==> config.mk <==
export PLATFORM = ihp-sg13g2
export DESIGN_NAME = edgcol_hb_walker
export DESIGN_NICKNAME = d
export VERILOG_FILES = /design/src/rtl/edgcol_hb_walker.sv
export SDC_FILE = /design/constraint.sdc
export NUM_CORES = 1
export LEC_CHECK = 0
export BUFFER_PORTS_ARGS = -buffer_cell sg13g2_buf_2
export CAP_MARGIN = 5
export CORE_ASPECT_RATIO = 0.9
export CORE_MARGIN = 20
export CORE_UTILIZATION = 36
export CTS_BUF_LIST = sg13g2_buf_8
export DETAILED_ROUTE_END_ITERATION = 8
export GPL_TIMING_DRIVEN = 0
export PLACE_DENSITY = 0.65
export SYNTH_ARGS = -nofsm -noshare
export SYNTH_HDL_FRONTEND = slang
export SYNTH_SLANG_ARGS = --single-unit
==> constraint.sdc <==
create_clock -name clk -period 4.2 [get_ports clk]
set_input_delay 0.42 -clock clk [delete_from_list [all_inputs] [get_ports clk]]
set_output_delay 0.42 -clock clk [all_outputs]
set_load 0.01 [all_outputs]
==> src/rtl/edgcol_hb_walker.sv <==
// Xedgcol hardware-block responder: on HBStart walks the Bresenham line between two
// stored endpoints, reading one occupancy cell per step, and reports collision/cell count.
module edgcol_hb_walker #(
    parameter int COORD_WIDTH = 4,
    parameter int CNT_WIDTH   = 16
) (
    input  logic                     clk,
    input  logic                     rst,
    input  logic                     edgcolWrEna,
    input  logic                     wrSel,
    input  logic [31:0]              wrData,
    input  logic                     HBStart,
    output logic                     HBDone,
    output logic                     occRe,
    output logic [2*COORD_WIDTH-1:0] occAddr,
    input  logic                     occData,
    output logic [31:0]              hbResult,
    output logic                     busy
);

    localparam int EW = COORD_WIDTH + 3;
    localparam logic [COORD_WIDTH-1:0] ONE_C  = COORD_WIDTH'(1);
    localparam logic [CNT_WIDTH-1:0]   ONE_N  = CNT_WIDTH'(1);
    localparam logic signed [EW-1:0]   ZERO_E = '0;

    typedef enum logic [2:0] {S_IDLE, S_INIT, S_READ, S_CHECK, S_DONE} state_t;

    state_t                  r_state;
    logic [COORD_WIDTH-1:0]  r_p0x, r_p0y, r_p1x, r_p1y;
    logic [COORD_WIDTH-1:0]  r_x, r_y, r_x1, r_y1;
    logic signed [EW-1:0]    r_dx, r_dy, r_err;
    logic                    r_sx_pos, r_sy_pos;
    logic [CNT_WIDTH-1:0]    r_cnt;

    logic signed [EW-1:0]    w_x0s, w_y0s, w_x1s, w_y1s;
    logic signed [EW-1:0]    w_dx_init, w_ady_init, w_dy_init;
    logic signed [EW-1:0]    w_e2, w_err_next;
    logic                    w_stepx, w_stepy, w_at_end;
    logic [COORD_WIDTH-1:0]  w_x_next, w_y_next;
    logic [CNT_WIDTH-1:0]    w_cnt_inc;

    function automatic logic [31:0] pack_result(input logic [CNT_WIDTH-1:0] cnt,
                                                input logic col);
        logic [31:0] r;
        r = '0;
        r[16 +: CNT_WIDTH] = cnt;
        r[0] = col;
        return r;
    endfunction

    assign w_x0s = signed'({3'b000, r_p0x});
    assign w_y0s = signed'({3'b000, r_p0y});
    assign w_x1s = signed'({3'b000, r_p1x});
    assign w_y1s = signed'({3'b000, r_p1y});

    assign w_dx_init  = (w_x1s >= w_x0s) ? (w_x1s - w_x0s) : (w_x0s - w_x1s);
    assign w_ady_init = (w_y1s >= w_y0s) ? (w_y1s - w_y0s) : (w_y0s - w_y1s);
    assign w_dy_init  = -w_ady_init;

    // Both step decisions compare against the pre-step error term.
    assign w_e2       = r_err <<< 1;
    assign w_stepx    = (w_e2 >= r_dy);
    assign w_stepy    = (w_e2 <= r_dx);
    assign w_err_next = r_err + (w_stepx ? r_dy : ZERO_E) + (w_stepy ? r_dx : ZERO_E);
    assign w_x_next   = !w_stepx ? r_x : (r_sx_pos ? r_x + ONE_C : r_x - ONE_C);
    assign w_y_next   = !w_stepy ? r_y : (r_sy_pos ? r_y + ONE_C : r_y - ONE_C);
    assign w_at_end   = (r_x == r_x1) && (r_y == r_y1);
    assign w_cnt_inc  = (&r_cnt) ? r_cnt : r_cnt + ONE_N;

    always_ff @(posedge clk or posedge rst) begin
        if (rst) begin
            r_p0x <= '0;
            r_p0y <= '0;
            r_p1x <= '0;
            r_p1y <= '0;
        end else if (edgcolWrEna) begin
            if (wrSel) begin
                r_p1x <= wrData[COORD_WIDTH-1:0];
                r_p1y <= wrData[16 +: COORD_WIDTH];
            end else begin
                r_p0x <= wrData[COORD_WIDTH-1:0];
                r_p0y <= wrData[16 +: COORD_WIDTH];
            end
        end
    end

    // Walk datapath: working copies taken in INIT so endpoint writes cannot disturb a walk.
    always_ff @(posedge clk) begin
        if (r_state == S_INIT) begin
            r_x      <= r_p0x;
            r_y      <= r_p0y;
            r_x1     <= r_p1x;
            r_y1     <= r_p1y;
            r_dx     <= w_dx_init;
            r_dy     <= w_dy_init;
            r_err    <= w_dx_init + w_dy_init;
            r_sx_pos <= (r_p0x < r_p1x);
            r_sy_pos <= (r_p0y < r_p1y);
        end else if (r_state == S_CHECK && !occData && !w_at_end) begin
            r_x   <= w_x_next;
            r_y   <= w_y_next;
            r_err <= w_err_next;
        end
    end

    always_ff @(posedge clk or posedge rst) begin
        if (rst) begin
            r_state  <= S_IDLE;
            r_cnt    <= '0;
            HBDone   <= 1'b0;
            occRe    <= 1'b0;
            occAddr  <= '0;
            hbResult <= '0;
            busy     <= 1'b0;
        end else begin
            HBDone <= 1'b0;
            occRe  <= 1'b0;
            case (r_state)
                S_IDLE: begin
                    if (HBStart) begin
                        r_state <= S_INIT;
                        busy    <= 1'b1;
                    end
                end
                S_INIT: begin
                    r_cnt    <= '0;
                    hbResult <= '0;
                    occRe    <= 1'b1;
                    occAddr  <= {r_p0y, r_p0x};
                    r_state  <= S_READ;
                end
                S_READ: begin
                    r_state <= S_CHECK;
                end
                S_CHECK: begin
                    r_cnt <= w_cnt_inc;
                    if (occData || w_at_end) begin
                        HBDone   <= 1'b1;
                        hbResult <= pack_result(w_cnt_inc, occData);
                        r_state  <= S_DONE;
                    end else begin
                        occRe   <= 1'b1;
                        occAddr <= {w_y_next, w_x_next};
                        r_state <= S_READ;
                    end
                end
                S_DONE: begin
                    busy    <= 1'b0;
                    r_state <= S_IDLE;
                end
                default: begin
                    busy    <= 1'b0;
                    r_state <= S_IDLE;
                end
            endcase
        end
    end

endmodule

Yosys cells after proc, flatten, opt, wreduce, memory -nomap -nowiden. Index checks and enable logic that the tools add are counted.

Bits in registers: 117. Logic and storage cells: 94. Output and inout port bits: 43. Input port bits: 38.

Reduce and logical (&&, ||, !) cells: 16. Bitwise operators: 2. Muxes and demuxes: 29. $add $sub $neg: 13. Equal/unequal tests: 8. $lt $le $gt $ge: 6.

Operators by type and width (number): one-hot mux 32 bit (2 select lines) (1); 2-to-1 mux 7 bit (6); 2-to-1 mux 32 bit (1); 2-to-1 mux 4 bit (8); one-hot mux 16 bit (2 select lines) (1); adder 7 bit (3); subtractor 4 x 4 -> 5 bit (4); adder 16 x 1 -> 16 bit, second input constant (1); 2-to-1 mux 16 bit (1); one-hot mux 8 bit (2 select lines) (1); AND reduction 16 bit (1); one-hot mux 3 bit (4 select lines) (1); AND reduction 2 bit (5); adder 4 x 1 -> 4 bit, second input constant (2); equality test 4 bit (2); >= comparator 4 bit (2); < comparator 4 bit (2); 2-to-1 mux 8 bit (1); subtractor 4 x 1 -> 4 bit, second input constant (2); >= comparator 7 bit (1); <= comparator 7 bit (1); negator 7 bit (1); equality test 3 x 2 -> 1 bit, second input constant (2); 2-to-1 mux 3 bit (2); other kinds (12) (22).

Depth between registers and ports, before layout. Gate-level depths: netlist of the first run.

Word-level depth: 6. Depth in mapped cells: 15. Mapped depth without buffers: 11.

Worst setup path before layout of the first run. No wires, ideal clock.

Path kind: flip-flop to flip-flop. From: reg r_cnt[0]. To: reg r_cnt[1]. Setup slack: 2124 ps. Data required time: 4073 ps. Clock period less this slack: 2076 ps. Setup time: 127 ps. Cell stages (with the launch flop): 16. Arrival time: 1948 ps. Path buffers: 4. Cell sequence: dfrbpq_1 -> and4_1 -> buf_8 -> nand4_1 -> nor2_2 -> and2_1 -> buf_8 -> and4_2 -> and2_2 -> and2_2 -> buf_8 -> and3_1 -> buf_8 -> nand2b_2 -> o21ai_1 -> a22oi_1.

Word-level cells in the longest chain between the ends: 3. Elaborated cells between the ends (all ways): 4. Those cells by class: add/sub: 1; mux: 2; reduce/logical: 1.

Ends and longest elaborated chain: start: declaration (line 33) `logic [CNT_WIDTH-1:0] r_cnt;`; start signal: assignment (line 136) `r_cnt <= w_cnt_inc;`; adder 16 x 1 -> 16 bit or AND reduction 16 bit (tied branches) (line 68) `assign w_cnt_inc = (&r_cnt) ? r_cnt : r_cnt + ONE_N;`; 2-to-1 mux 16 bit * (line 68); one-hot mux 16 bit (2 select lines) * (line 118) `case (r_state)`.

Every way passes the cells marked *; elsewhere a longest branch is shown, timed or not. A chain may end at the register's enable or synchronous reset.

Final worst setup path of the first run.
From: reg r_err[1]. To: reg r_err[5].

Word-level cells in the longest chain between the ends: 6. Elaborated cells between the ends (all ways): 8. Those cells by class: add/sub: 2; order compare: 2; mux: 4.

Ends and longest elaborated chain: start: declaration (line 31) `logic signed [EW-1:0] r_dx, r_dy, r_err;`; start signal: assignment (line 96) `r_err <= w_dx_init + w_dy_init;`; start signal: assignment (line 102) `r_err <= w_err_next;`; >= comparator 7 bit (line 62) `assign w_stepx = (w_e2 >= r_dy);`; 2-to-1 mux 7 bit (line 64) `assign w_err_next = r_err + (w_stepx ? r_dy : ZERO_E) + (w_stepy ? r_dx : ZERO_E);`; adder 7 bit (line 64); adder 7 bit * (line 64); 2-to-1 mux 7 bit * (line 99) `end else if (r_state == S_CHECK && !occData && !w_at_end) begin`; 2-to-1 mux 7 bit * (line 89) `if (r_state == S_INIT) begin`.

Every way passes the cells marked *; elsewhere a longest branch is shown, timed or not. The select of a mux whose other input is x is not followed.

==> Flow_metrics.wiki, run 1 <==
{| class="wikitable"
! Metric !! Value
|-
| Pint || 2.56 mW
|-
| Initial antenna violation count || 0
|-
| Largest cells by area after synthesis || dfrbpq_1, o21ai_1, a21oi_1
|-
| Most common cell after layout, fill and taps aside || buf_1
|-
| Number of flip-flops and latches in the synthesized netlist || 96
|-
| Well tap count || 0
|-
| Run status || finished with violations
|-
| Largest driver fanout on the critical path || 8
|-
| Number of nets still failing antenna checks after routing || 0
|-
| Arrival time reported for the critical path endpoint || 2.77 ns
|-
| Detailed-route via count || approximately 5500
|-
| CP peak stage delay || 0.31 ns
|-
| Cell depth of the worst min-delay path || 2
|-
| Cell at the root of the clock tree || buf_8
|-
| Post-Route Hold Slack || roughly 0.28 ns
|-
| Final setup violating endpoints || 0
|-
| Pre-CTS setup slack || 1.60 ns
|-
| Clk buf depth || 2
|-
| Layout cell share with drive strength beyond 1 || 9.43%
|-
| Antenna Cells || 0
|-
| Netlist Area Pre-Place || between 10000 and 15000 µm²
|-
| Leakage dissipation || 1140 nW
|-
| CTS tree || done
|-
| Vias in the first global route || 5519
|-
| Top-area cell type share of the netlist area || a little over two fifths
|-
| Avg Cell Area, Syn || between 10 and 15 µm²
|-
| Source of the worst register-to-register timing path || r_err[1]$_DFFE_PP_
|-
| Unrepaired setup endpoints after global routing || false
|-
| Wire length of the first global-routing pass || 36500 µm
|-
| Max-Cap Viols || 0
|-
| Die area || 46100 µm²
|-
| Setup slack of the most critical reg-to-reg path || 1.54 ns
|-
| Total Power || 3.86 mW
|-
| I/O Pins || 81
|-
| IR drop worst, VDD || 5.86 mV
|-
| Final critical-path required period || 2.66 ns
|-
| Peak clock frequency supported by timing || 0.376 GHz
|-
| Die Y-Extent || slightly above 200 µm
|-
| Maximum number of pins on one net before global-route repair || 17
|-
| Proportion of total power due to net switching || about a third
|-
| Period utilisation layout || 63.4%
|-
| Die width || approximately 220 µm
|-
| Post-route cell area || 12400 µm²
|-
| Worst setup slack after layout || ~1.5 ns
|-
| Count of endpoints failing hold in the final timing report || 0
|-
| Number of max-fanout violations in the final report || 1
|-
| Switching Power || 1.30 mW
|-
| Setup repair bufs after CTS || 0
|-
| Final HPWL DP || 18200 µm
|-
| Nets@finish || 931
|-
| Row cnt || 43
|-
| Most frequently used flop master after synthesis || dfrbpq_1
|-
| Slew Limit Headroom || 85.0%
|-
| Quantity of gates resized following cts || 0
|-
| Initial detailed-routing violation count || 274
|-
| Placed cell areas || 12000 µm²
|-
| CORE AREA || 29900 µm²
|-
| Clk Latency, worst-skew pair || roughly 0.24 ns
|-
| Slew at the pin with the worst max-slew slack || 0.375 ns
|-
| Clock tree sinks || 96
|-
| Portion of total power attributed to sequential cells || 44.6%
|-
| Violated checks || fanout limit
|-
| Highest-count cells in the layout ignoring fill and taps || buf_1, dfrbpq_1, o21ai_1
|-
| Final standard cell utilization of the core || 41.6%
|-
| Worst flop-to-flop path endpoint || r_err[5]$_DFFE_PP_
|-
| Number of buffers and inverters on the critical path || 6
|-
| Vias per cell || 6.19
|-
| Max-slew violation total from the final report || 0
|-
| CTS H-tree depth || 4
|-
| Detail-routed net length per standard cell || 26.0 µm
|-
| CTS Buf Count || 17
|-
| Portion of the post-synthesis area used by sequential elements || between 40% and 50%
|-
| Starting density of the core || 36.8%
|-
| Number of cells after detailed placement || 874
|-
| Combined global-route utilization of all metal layers || 6.82%
|-
| Wirelength, routed || 23100 µm
|-
| R2r worst-path depth || 16
|-
| Number of instances in the synthesized netlist || between 700 and 800
|-
| Clock transition time at the flip-flop clock pins of the worst setup and hold paths || 0.03 ns
|-
| Pwr per Cell Area || 311 nW/µm²
|-
| Final weighted congestion of routability-driven global placement || 0.500
|-
| Combinational cell fraction of total power || a little over two fifths
|-
| Setup crit end kind || flop
|-
| Kind of path behind the tightest hold check || flop to flop
|-
| Number of detailed-routing iterations run before antenna repair || 4
|-
| Cell with the largest stage delay on the worst path || a221oi_1
|-
| Filler-free cell count of the finished design || 891
|-
| Capture endpoint of the worst hold path || hbResult[25]$_DFFE_PP0P_
|-
| Number of buffer cells added on primary ports || 41
|-
| Aggregate global routing overflow || 0
|-
| Critical path required time || 4.31 ns
|-
| DRC errors left || 0
|-
| Clock network fraction of total power || 13.6%
|-
| Yosys cell types || 37
|-
| Worst setup skew after layout || about 0.013 ns
|-
| Classification of the worst setup path || flop to flop
|-
| Cell type group with the largest total delay on the critical path || compound AO/OA/AOI/OAI gates
|-
| Total negative slack for setup checks || 0 ns
|-
| Category of the worst setup path launch point || flop
|-
| Number of synthesis warnings || 1
|-
| List of cells traversed by the critical path || buf_4 > buf_1 > nand2b_1 > nand4_1 > a221oi_1 > a21o_1 > buf_2 > buf_2 > buf_1 > a21oi_1 > inv_1 > o21ai_1 > a21oi_1 > nand4_1 > mux2_1 > o21ai_1
|-
| Area growth, synth to finish || 13.1%
|-
| Leading area contributor after synthesis || dfrbpq_1
|-
| Hold Startpoint || hbResult[25]$_DFFE_PP0P_
|-
| CTS Hold Buffers Added || 0
|}
## registers in the layout, summed over array words and instances, names as in the netlist, 3 cells and up
name,cells
r_cnt,16
r_err,6
r_dx,4
r_p1x,4
r_y,4
r_dy,5
r_y1,4
occAddr,8
r_x,4
r_p0x,4
hbResult,17
r_p1y,4
r_x1,4
r_p0y,4
r_state,3
## kinds of logic after synthesis
family	after synthesis	share of synthesized area, %
compound gates	201	18.3
xor+xnor	48	6.34
buf+inv	116	8.65
flops	96	42.8
mux	24	3.96
other cells	2	0.132
simple gates	254	19.9
## power groups by stage
stage               logic (mW)  registers, mW  clock network [mW]
finish                    1.61           1.72               0.524
CTS                       1.61           1.72               0.535
detailed placement        1.60           1.74                   0
global route              1.80           1.74               0.566
floorplan                 1.13           1.72                   0
global placement          1.50           1.73                   0
## layer usage
layer   up-vias  track usage (%)  share of wire [%]  wire (µm)
Metal1     2835                -                  -          -
Metal2     2552             16.2                 48      11200
Metal3      130             11.6                 48      11100
Metal4        0                0                3.6        827
Metal5        -                0                  0          0
## layout make-up
class	count	area, µm²
fill	1884	17400
clock buffer	17	401
sequential	96	4700
buffer	77	738
tie	48	348
inverter	39	212
timing repair buffer	87	706
multi-input combinational	527	5330
## worst reg2reg max path, delay by kind of cell, from the launching register on
kind                   cells  stage delay (ns)
AOI/OAI and AO/OA          6             0.92
buffers and inverters      6             0.77
and+or+nand+nor            3             0.50
muxes                      1             0.17
DFF                        1             0.20
## cells in the mapped netlist, types with 6 or more instances
library cell,count
nand2b_1,18
a21o_1,20
nand4_1,9
xnor2_1,25
buf_2,8
a22oi_1,15
o21ai_1,95
dfrbpq_1,96
a221oi_1,16
a21oi_1,55
nor4_1,7
nor3_1,21
mux2_1,24
and2_1,14
nand2_1,58
nor2_1,68
or2_1,7
nand3_1,10
xor2_1,23
nor2b_1,22
inv_1,39
buf_1,58
buf_8,6
## worst max path at each step
stage	to	depth (start not counted)	start
after floorplan	r_cnt[1]$_DFFE_PP0P_	15	r_cnt[0]$_DFFE_PP0P_
after global placement	occAddr[2]$_DFFE_PP0P_	2	rst
after detailed placement	r_err[5]$_DFFE_PP_	16	r_err[1]$_DFFE_PP_
after CTS	r_err[5]$_DFFE_PP_	16	r_err[1]$_DFFE_PP_
after global routing	r_err[5]$_DFFE_PP_	16	r_err[1]$_DFFE_PP_
final	r_err[5]$_DFFE_PP_	16	r_err[1]$_DFFE_PP_
Power figures use the tool's default switching activity.
==> inputs of run 2 (changes only) <==
- ABC_AREA: not set -> 1
- PLACE_DENSITY: 0.65 -> 0.66
- clock period: 4.2 -> 2.5 ns (I/O delays scaled with it)
==> run 2 against run 1 <==
  * The run still ends with fanout limit unresolved
  * Worst setup slack worse by 1.3 ns
  * Sequential share of layout area up 5.3 points
  * Register-to-register slack worse by 1.3 ns
  * Highest routed layer unchanged
==> Flow_metrics.wiki, run 2 <==
{| class="wikitable"
! Metric !! Value
|-
| Wire length on Metal4 || 149 µm
|-
| Clock network fraction of total power || between 10 and 15%
|-
| Flip-flop count of the largest register after layout || 17
|-
| Most common cell after layout, fill and taps aside || o21ai_1
|-
| Slew at the pin with the worst max-slew slack || 0.418 ns
|-
| IR drop worst, VDD || 16.1 mV
|-
| Die Y-Extent || 195 µm
|-
| Setup repair bufs after CTS || 0
|-
| Final HPWL DP || about 14000 µm
|-
| CORE AREA || 26000 µm²
|-
| Number of instances in the synthesized netlist || 670
|-
| Count of endpoints failing hold in the final timing report || 0
|-
| I/O Pins || 81
|-
| Regs by FF count || hbResult x17, r_cnt x16, occAddr x8
|-
| Area growth, synth to finish || 13.7%
|-
| Number of synthesis warnings || 1
|-
| Metal2 wire length || 8580 µm
|-
| Max-slew violation total from the final report || 0
|-
| Clk Latency, worst-skew pair || 0.24 ns
|-
| Amount of wire on Metal3 after detailed routing || 9200 µm
|-
| Pwr per Cell Area || around 560 nW/µm²
|-
| Quantity of gates resized following cts || 0
|-
| Vias per cell || between 5 and 6
|-
| Unrepaired setup endpoints after global routing || false
|-
| Well tap count || 0
|-
| Die area || 41300 µm²
|-
| Total negative slack for setup checks || 0 ns
|-
| Combinational cell fraction of total power || about 36%
|-
| Yosys cell types || 34
|-
| Wirelength, routed || around 18000 µm
|-
| Placed cell areas || approximately 11000 µm²
|-
| Nets@finish || 843
|-
| Leakage dissipation || between 900 and 1000 nW
|-
| Final weighted congestion of routability-driven global placement || 0.496
|-
| Combined global-route utilization of all metal layers || 5.95%
|-
| Netlist Area Pre-Place || 9600 µm²
|-
| Biggest register || hbResult
|-
| Clock tree sinks || 96
|-
| Portion of total power attributed to sequential cells || 49.4%
|-
| Largest driver fanout on the critical path || 8
|-
| CTS Hold Buffers Added || 0
|-
| Cell at the root of the clock tree || buf_8
|-
| Final setup violating endpoints || 0
|-
| Clock transition time at the flip-flop clock pins of the worst setup and hold paths || 0.03 ns
|-
| Maximum number of pins on one net before global-route repair || 17
|-
| Pint || 4.10 mW
|-
| Number of flip-flops and latches in the synthesized netlist || 96
|-
| Final critical-path required period || 2.29 ns
|-
| Antenna Cells || 0
|-
| Proportion of total power due to net switching || 32.5%
|-
| Run status || finished with violations
|-
| Setup crit end kind || flop
|-
| Switching Power || 1.98 mW
|-
| Kind of path behind the tightest hold check || input pin to flop
|-
| Highest-count cells in the layout ignoring fill and taps || o21ai_1, dfrbpq_1, inv_1
|-
| CTS H-tree depth || 4
|-
| Layout cell share with drive strength beyond 1 || 11.3%
|-
| Detailed-route via count || 4413
|-
| Worst setup skew after layout || 0.00570 ns
|-
| Initial detailed-routing violation count || 179
|-
| Detail-routed net length per standard cell || 22.3 µm
|-
| CTS Buf Count || 17
|-
| Classification of the worst setup path || flop to flop
|-
| Die width || 212 µm
|-
| Max-Cap Viols || 0
|-
| Commonest cells in the netlist || o21ai_1, dfrbpq_1, inv_1, nand2_1, nor2_1
|-
| Row cnt || 40
|-
| Critical path required time || around 2.6 ns
|-
| Largest cells by area after synthesis || dfrbpq_1, o21ai_1, nand2_1
|-
| Number of detailed-routing iterations run before antenna repair || 4
|-
| Total Power || 6.08 mW
|-
| Arrival time reported for the critical path endpoint || 2.39 ns
|-
| Period utilisation layout || between 90% and 100%
|-
| Leading area contributor after synthesis || dfrbpq_1
|-
| Top-area cell type share of the netlist area || 49.0%
|-
| Initial antenna violation count || 0
|-
| Pre-CTS setup slack || 0.236 ns
|-
| Post-Route Hold Slack || 0.204 ns
|-
| Most frequent cell after synthesis || o21ai_1
|-
| Number of max-fanout violations in the final report || 1
|-
| Number of buffer cells added on primary ports || 41
|-
| Vias in the first global route || around 4700
|-
| Slew Limit Headroom || 83.3%
|-
| Portion of the post-synthesis area used by sequential elements || 49.0%
|-
| Wire length of the first global-routing pass || ~28000 µm
|-
| Clk buf depth || 2
|-
| Avg Cell Area, Syn || 14.3 µm²
|-
| Worst setup slack after layout || approximately 0.21 ns
|-
| Post-route cell area || about 11000 µm²
|-
| Starting density of the core || between 30% and 40%
|-
| Peak clock frequency supported by timing || 0.437 GHz
|-
| Number of nets still failing antenna checks after routing || 0
|-
| DRC errors left || 0
|-
| Violated checks || fanout limit
|-
| Category of the worst setup path launch point || flop
|-
| CTS tree || done
|-
| Aggregate global routing overflow || 0
|-
| Most frequently used flop master after synthesis || dfrbpq_1
|}
[run 2: cell count changes after synthesis, sizes merged, moves of 14 or more]
cell	previous run	this run
mux2	24	1
inv	39	104
buf	77	34
nor3	21	7
nor2b	22	3
a221oi	16	1
xor2	23	7
nand2	58	98
a21o	20	6
[run 2: power by group through the flow]
stage	combinational, mW	sequential [mW]	clock, mW
5_1_grt	2.48	3.05	0.955
3_5_place_dp	2.18	3.03	0
6_report	2.19	3.01	0.884
4_1_cts	2.20	3.01	0.902
2_1_floorplan	1.58	2.99	0
3_3_place_gp	2.09	3.03	0
[run 2: final cells by class]
cell class	instances	area (µm²)
clock buffer	17	401
tie	48	348
inverter	104	581
multi-input combinational	434	4020
fill	1681	15100
buffer	34	283
timing repair buffer	70	582
sequential	96	4700
[run 2: cell families after synthesis]
logic type,synth area share [%]
AOI/OAI and AO/OA,16.5
xor gates and xnor gates,6.35
buffers and inverters,9.00
DFF,49.0
muxes,0.189
other,0.151
and+or+nand+nor,18.8
[run 2: final timing paths]
path                                                from                        to  slack (ns)  cells after the start
worst max-delay path                r_cnt[0]$_DFFE_PP0P_  hbResult[19]$_DFFE_PP0P_        0.21                     20
worst max register to register      r_cnt[0]$_DFFE_PP0P_  hbResult[19]$_DFFE_PP0P_        0.21                     20
max in group asynchronous                            rst    r_state[2]$_DFFE_PP0P_        1.64                      5
worst min register to register  hbResult[19]$_DFFE_PP0P_  hbResult[19]$_DFFE_PP0P_        0.29                      2
worst min-delay path                          wrData[17]      r_p0y[1]$_DFFE_PP0P_        0.20                      3
min in group asynchronous                            rst    r_state[1]$_DFFE_PP0P_        0.42                      3
[run 2: critical path: stages (launching register included)]
cell and delay, ns:
dfrbpq_1 0.19, nand2_2 0.09, nor3_2 0.13, nand2_2 0.09, nor2_2 0.09, inv_2 0.04, nor2_2 0.08, inv_2 0.05
nor3_2 0.11, nand2_2 0.09, nor2_2 0.12, inv_2 0.05, nor2_2 0.07, inv_2 0.05, nor3_2 0.12, nand2_2 0.08
nor2_2 0.15, buf_8 0.12, buf_1 0.18, o21ai_1 0.17, o21ai_1 0.11
[run 2: routing by layer]
metal	vias to the layer above	track usage (%)	part of all wire [%]
Metal1	2429	-	-
Metal2	1944	12.6	48
Metal3	40	11.3	51
Metal4	0	0	0.83
Metal5	-	0	0
[run 2: stage by stage]
step / cells / util (%)
finish: 803 / 42.0
CTS: 803 / 42.0
floorplan: 716 / -
global placement: 757 / 39.7
global route: 803 / 42.0
detailed placement: 786 / 40.5
==> inputs of run 3 (changes only) <==
- BUFFER_PORTS_ARGS: -buffer_cell sg13g2_buf_2 -> -buffer_cell sg13g2_buf_4
- CAP_MARGIN: 5 -> 20
- PLACE_DENSITY: 0.66 -> 0.64
==> run 3 against run 2 <==
  * The run still ends with fanout limit unresolved
  * Wire length fell by 1.1%
  * First-iteration DRC count fell by 20%
  * Utilization rose by 0.83 points
  * Via count fell by 0.39%
  * Combinational power rose by 3%
  * Worst setup slack improved by 0.053 ns
  * Die area did not move
  * Final cell count fell by 0.12%
  * Sequential cell count did not move
  * Sequential share of layout area fell by 0.84 points
  * Non-clock buffer count fell by 1
  * Largest power group unchanged
==> Flow_metrics.wiki, run 3 (synthesized netlist as in run 2, its figures left out) <==
{| class="wikitable"
! Metric !! Value
|-
| Die width || between 200 and 250 µm
|-
| Classification of the worst setup path || flop to flop
|-
| IR drop worst, VDD || 8.51 mV
|-
| Critical path required time || 2.60 ns
|-
| Cell at the root of the clock tree || buf_8
|-
| Layout cell share with drive strength beyond 1 || a little under an eighth
|-
| Die Y-Extent || 195 µm
|-
| Clk Latency, worst-skew pair || 0.23 ns
|-
| Final weighted congestion of routability-driven global placement || 0.493
|-
| Final HPWL DP || 14200 µm
|-
| Kind of path behind the tightest hold check || input pin to flop
|-
| Period utilisation layout || 89.4%
|-
| Total negative slack for setup checks || 0 ns
|-
| Number of buffer cells added on primary ports || between 40 and 50
|-
| Flip-flop count of the largest register after layout || 17
|-
| Most common cell after layout, fill and taps aside || o21ai_1
|-
| Setup repair bufs after CTS || 0
|-
| Quantity of gates resized following cts || 0
|-
| Peak clock frequency supported by timing || 0.447 GHz
|-
| Final standard cell utilization of the core || 42.8%
|-
| Max-Cap Viols || 0
|-
| Number of nets still failing antenna checks after routing || 0
|-
| I/O Pins || slightly above 80
|-
| CTS tree || done
|-
| Maximum number of pins on one net before global-route repair || 17
|-
| Detail-routed net length per standard cell || 22.1 µm
|-
| Regs by FF count || hbResult x17, r_cnt x16, occAddr x8
|-
| Run status || finished with violations
|-
| Detailed-route via count || 4396
|-
| Number of detailed-routing iterations run before antenna repair || 4
|-
| Arrival time reported for the critical path endpoint || roughly 2.3 ns
|-
| Slew at the pin with the worst max-slew slack || 0.420 ns
|-
| Wire length of the first global-routing pass || 28100 µm
|-
| Antenna Cells || 0
|-
| Wirelength, routed || 17700 µm
|-
| Initial detailed-routing violation count || 143
|-
| Die area || between 40000 and 50000 µm²
|-
| Violated checks || fanout limit
|-
| Category of the worst setup path launch point || flop
|-
| Clk buf depth || 2
|-
| Highest-count cells in the layout ignoring fill and taps || o21ai_1, dfrbpq_1, inv_1
|-
| Clock tree sinks || 96
|-
| Largest driver fanout on the critical path || 8
|-
| Slew Limit Headroom || 83.3%
|-
| Combined global-route utilization of all metal layers || between 5 and 6%
|-
| Clock transition time at the flip-flop clock pins of the worst setup and hold paths || 0.03 ns
|-
| Pwr per Cell Area || 552 nW/µm²
|-
| Area growth, synth to finish || 16.0%
|-
| Vias per cell || 5.48
|-
| CTS Hold Buffers Added || 0
|-
| Total Power || between 6 and 7 mW
|-
| Number of max-fanout violations in the final report || 1
|-
| CTS H-tree depth || 4
|-
| Final critical-path required period || 2.24 ns
|-
| Worst setup skew after layout || 0.00513 ns
|-
| Row cnt || 40
|-
| CTS Buf Count || 17
|-
| CORE AREA || ~26000 µm²
|-
| Well tap count || 0
|-
| Setup crit end kind || flop
|-
| Max-slew violation total from the final report || 0
|-
| Nets@finish || 842
|-
| Initial antenna violation count || 0
|-
| Starting density of the core || 36.9%
|-
| DRC errors left || 0
|-
| Unrepaired setup endpoints after global routing || false
|-
| Count of endpoints failing hold in the final timing report || 0
|-
| Vias in the first global route || 4596
|-
| Aggregate global routing overflow || 0
|-
| Final setup violating endpoints || 0
|-
| Biggest register || hbResult
|-
| Leakage dissipation || 974 nW
|}
[run 3: worst paths after layout]
check                      slack, ns                startpoint                  endpoint  cells after the start
max reg2reg                     0.26      r_cnt[1]$_DFFE_PP0P_  hbResult[19]$_DFFE_PP0P_                     20
min                             0.21                wrData[17]      r_p1y[1]$_DFFE_PP0P_                      3
min reg2reg                     0.29  hbResult[29]$_DFFE_PP0P_  hbResult[29]$_DFFE_PP0P_                      2
min in group asynchronous       0.54                       rst    r_state[1]$_DFFE_PP0P_                      4
max                             0.26      r_cnt[1]$_DFFE_PP0P_  hbResult[19]$_DFFE_PP0P_                     20
max in group asynchronous       1.47                       rst          HBDone$_DFF_PP0_                      6
[run 3: worst max-delay path, cell delays in order (launching register included)]
cell and delay, ns:
dfrbpq_1 0.20, nand2_2 0.11, nor3_2 0.14, nand2_2 0.09, nor2_2 0.09, inv_2 0.04, nor2_2 0.08, inv_2 0.05
nor3_2 0.11, nand2_2 0.09, nor2_2 0.10, inv_2 0.04, nor2_2 0.07, inv_2 0.04, nor3_2 0.10, nand2_2 0.07
nor2_2 0.14, buf_8 0.11, buf_1 0.19, o21ai_1 0.14, o21ai_1 0.10
[run 3: per-stage QoR]
stage          instances  area (µm²)  hold slack (ns)  setup WS (ns)
6_report             802       11100            0.205          0.264
5_1_grt              802       11100            0.191         0.0401
4_1_cts              802       11100            0.191          0.240
3_5_place_dp         785       10700            0.287          0.260
3_3_place_gp         757       10500            0.282          0.447
2_1_floorplan        716        9930            0.268          0.831
[run 3: report_power, final]
group,internal (mW),switching [mW],total (mW)
clock,0.495,0.371,0.867
sequential,2.77,0.240,3.01
combinational,0.904,1.36,2.26
[run 3: cell type report]
cell class              instances  area [µm²]
inverters                     104         581
clock buffers                  17         401
fillers                      1637       14900
flip-flops and latches         96        4700
multi-input cells             434        4020
tie cells                      48         348
plain buffers                  34         283
repair buffers                 69         798
[run 3: routing by layer]
metal   routed length, µm  track usage (%)  vias to the layer above
Metal5                  0                0                        -
Metal4                217                0                        0
Metal3               9250             11.2                       40
Metal2               8270             12.4                     1923
Metal1                  -                -                     2433
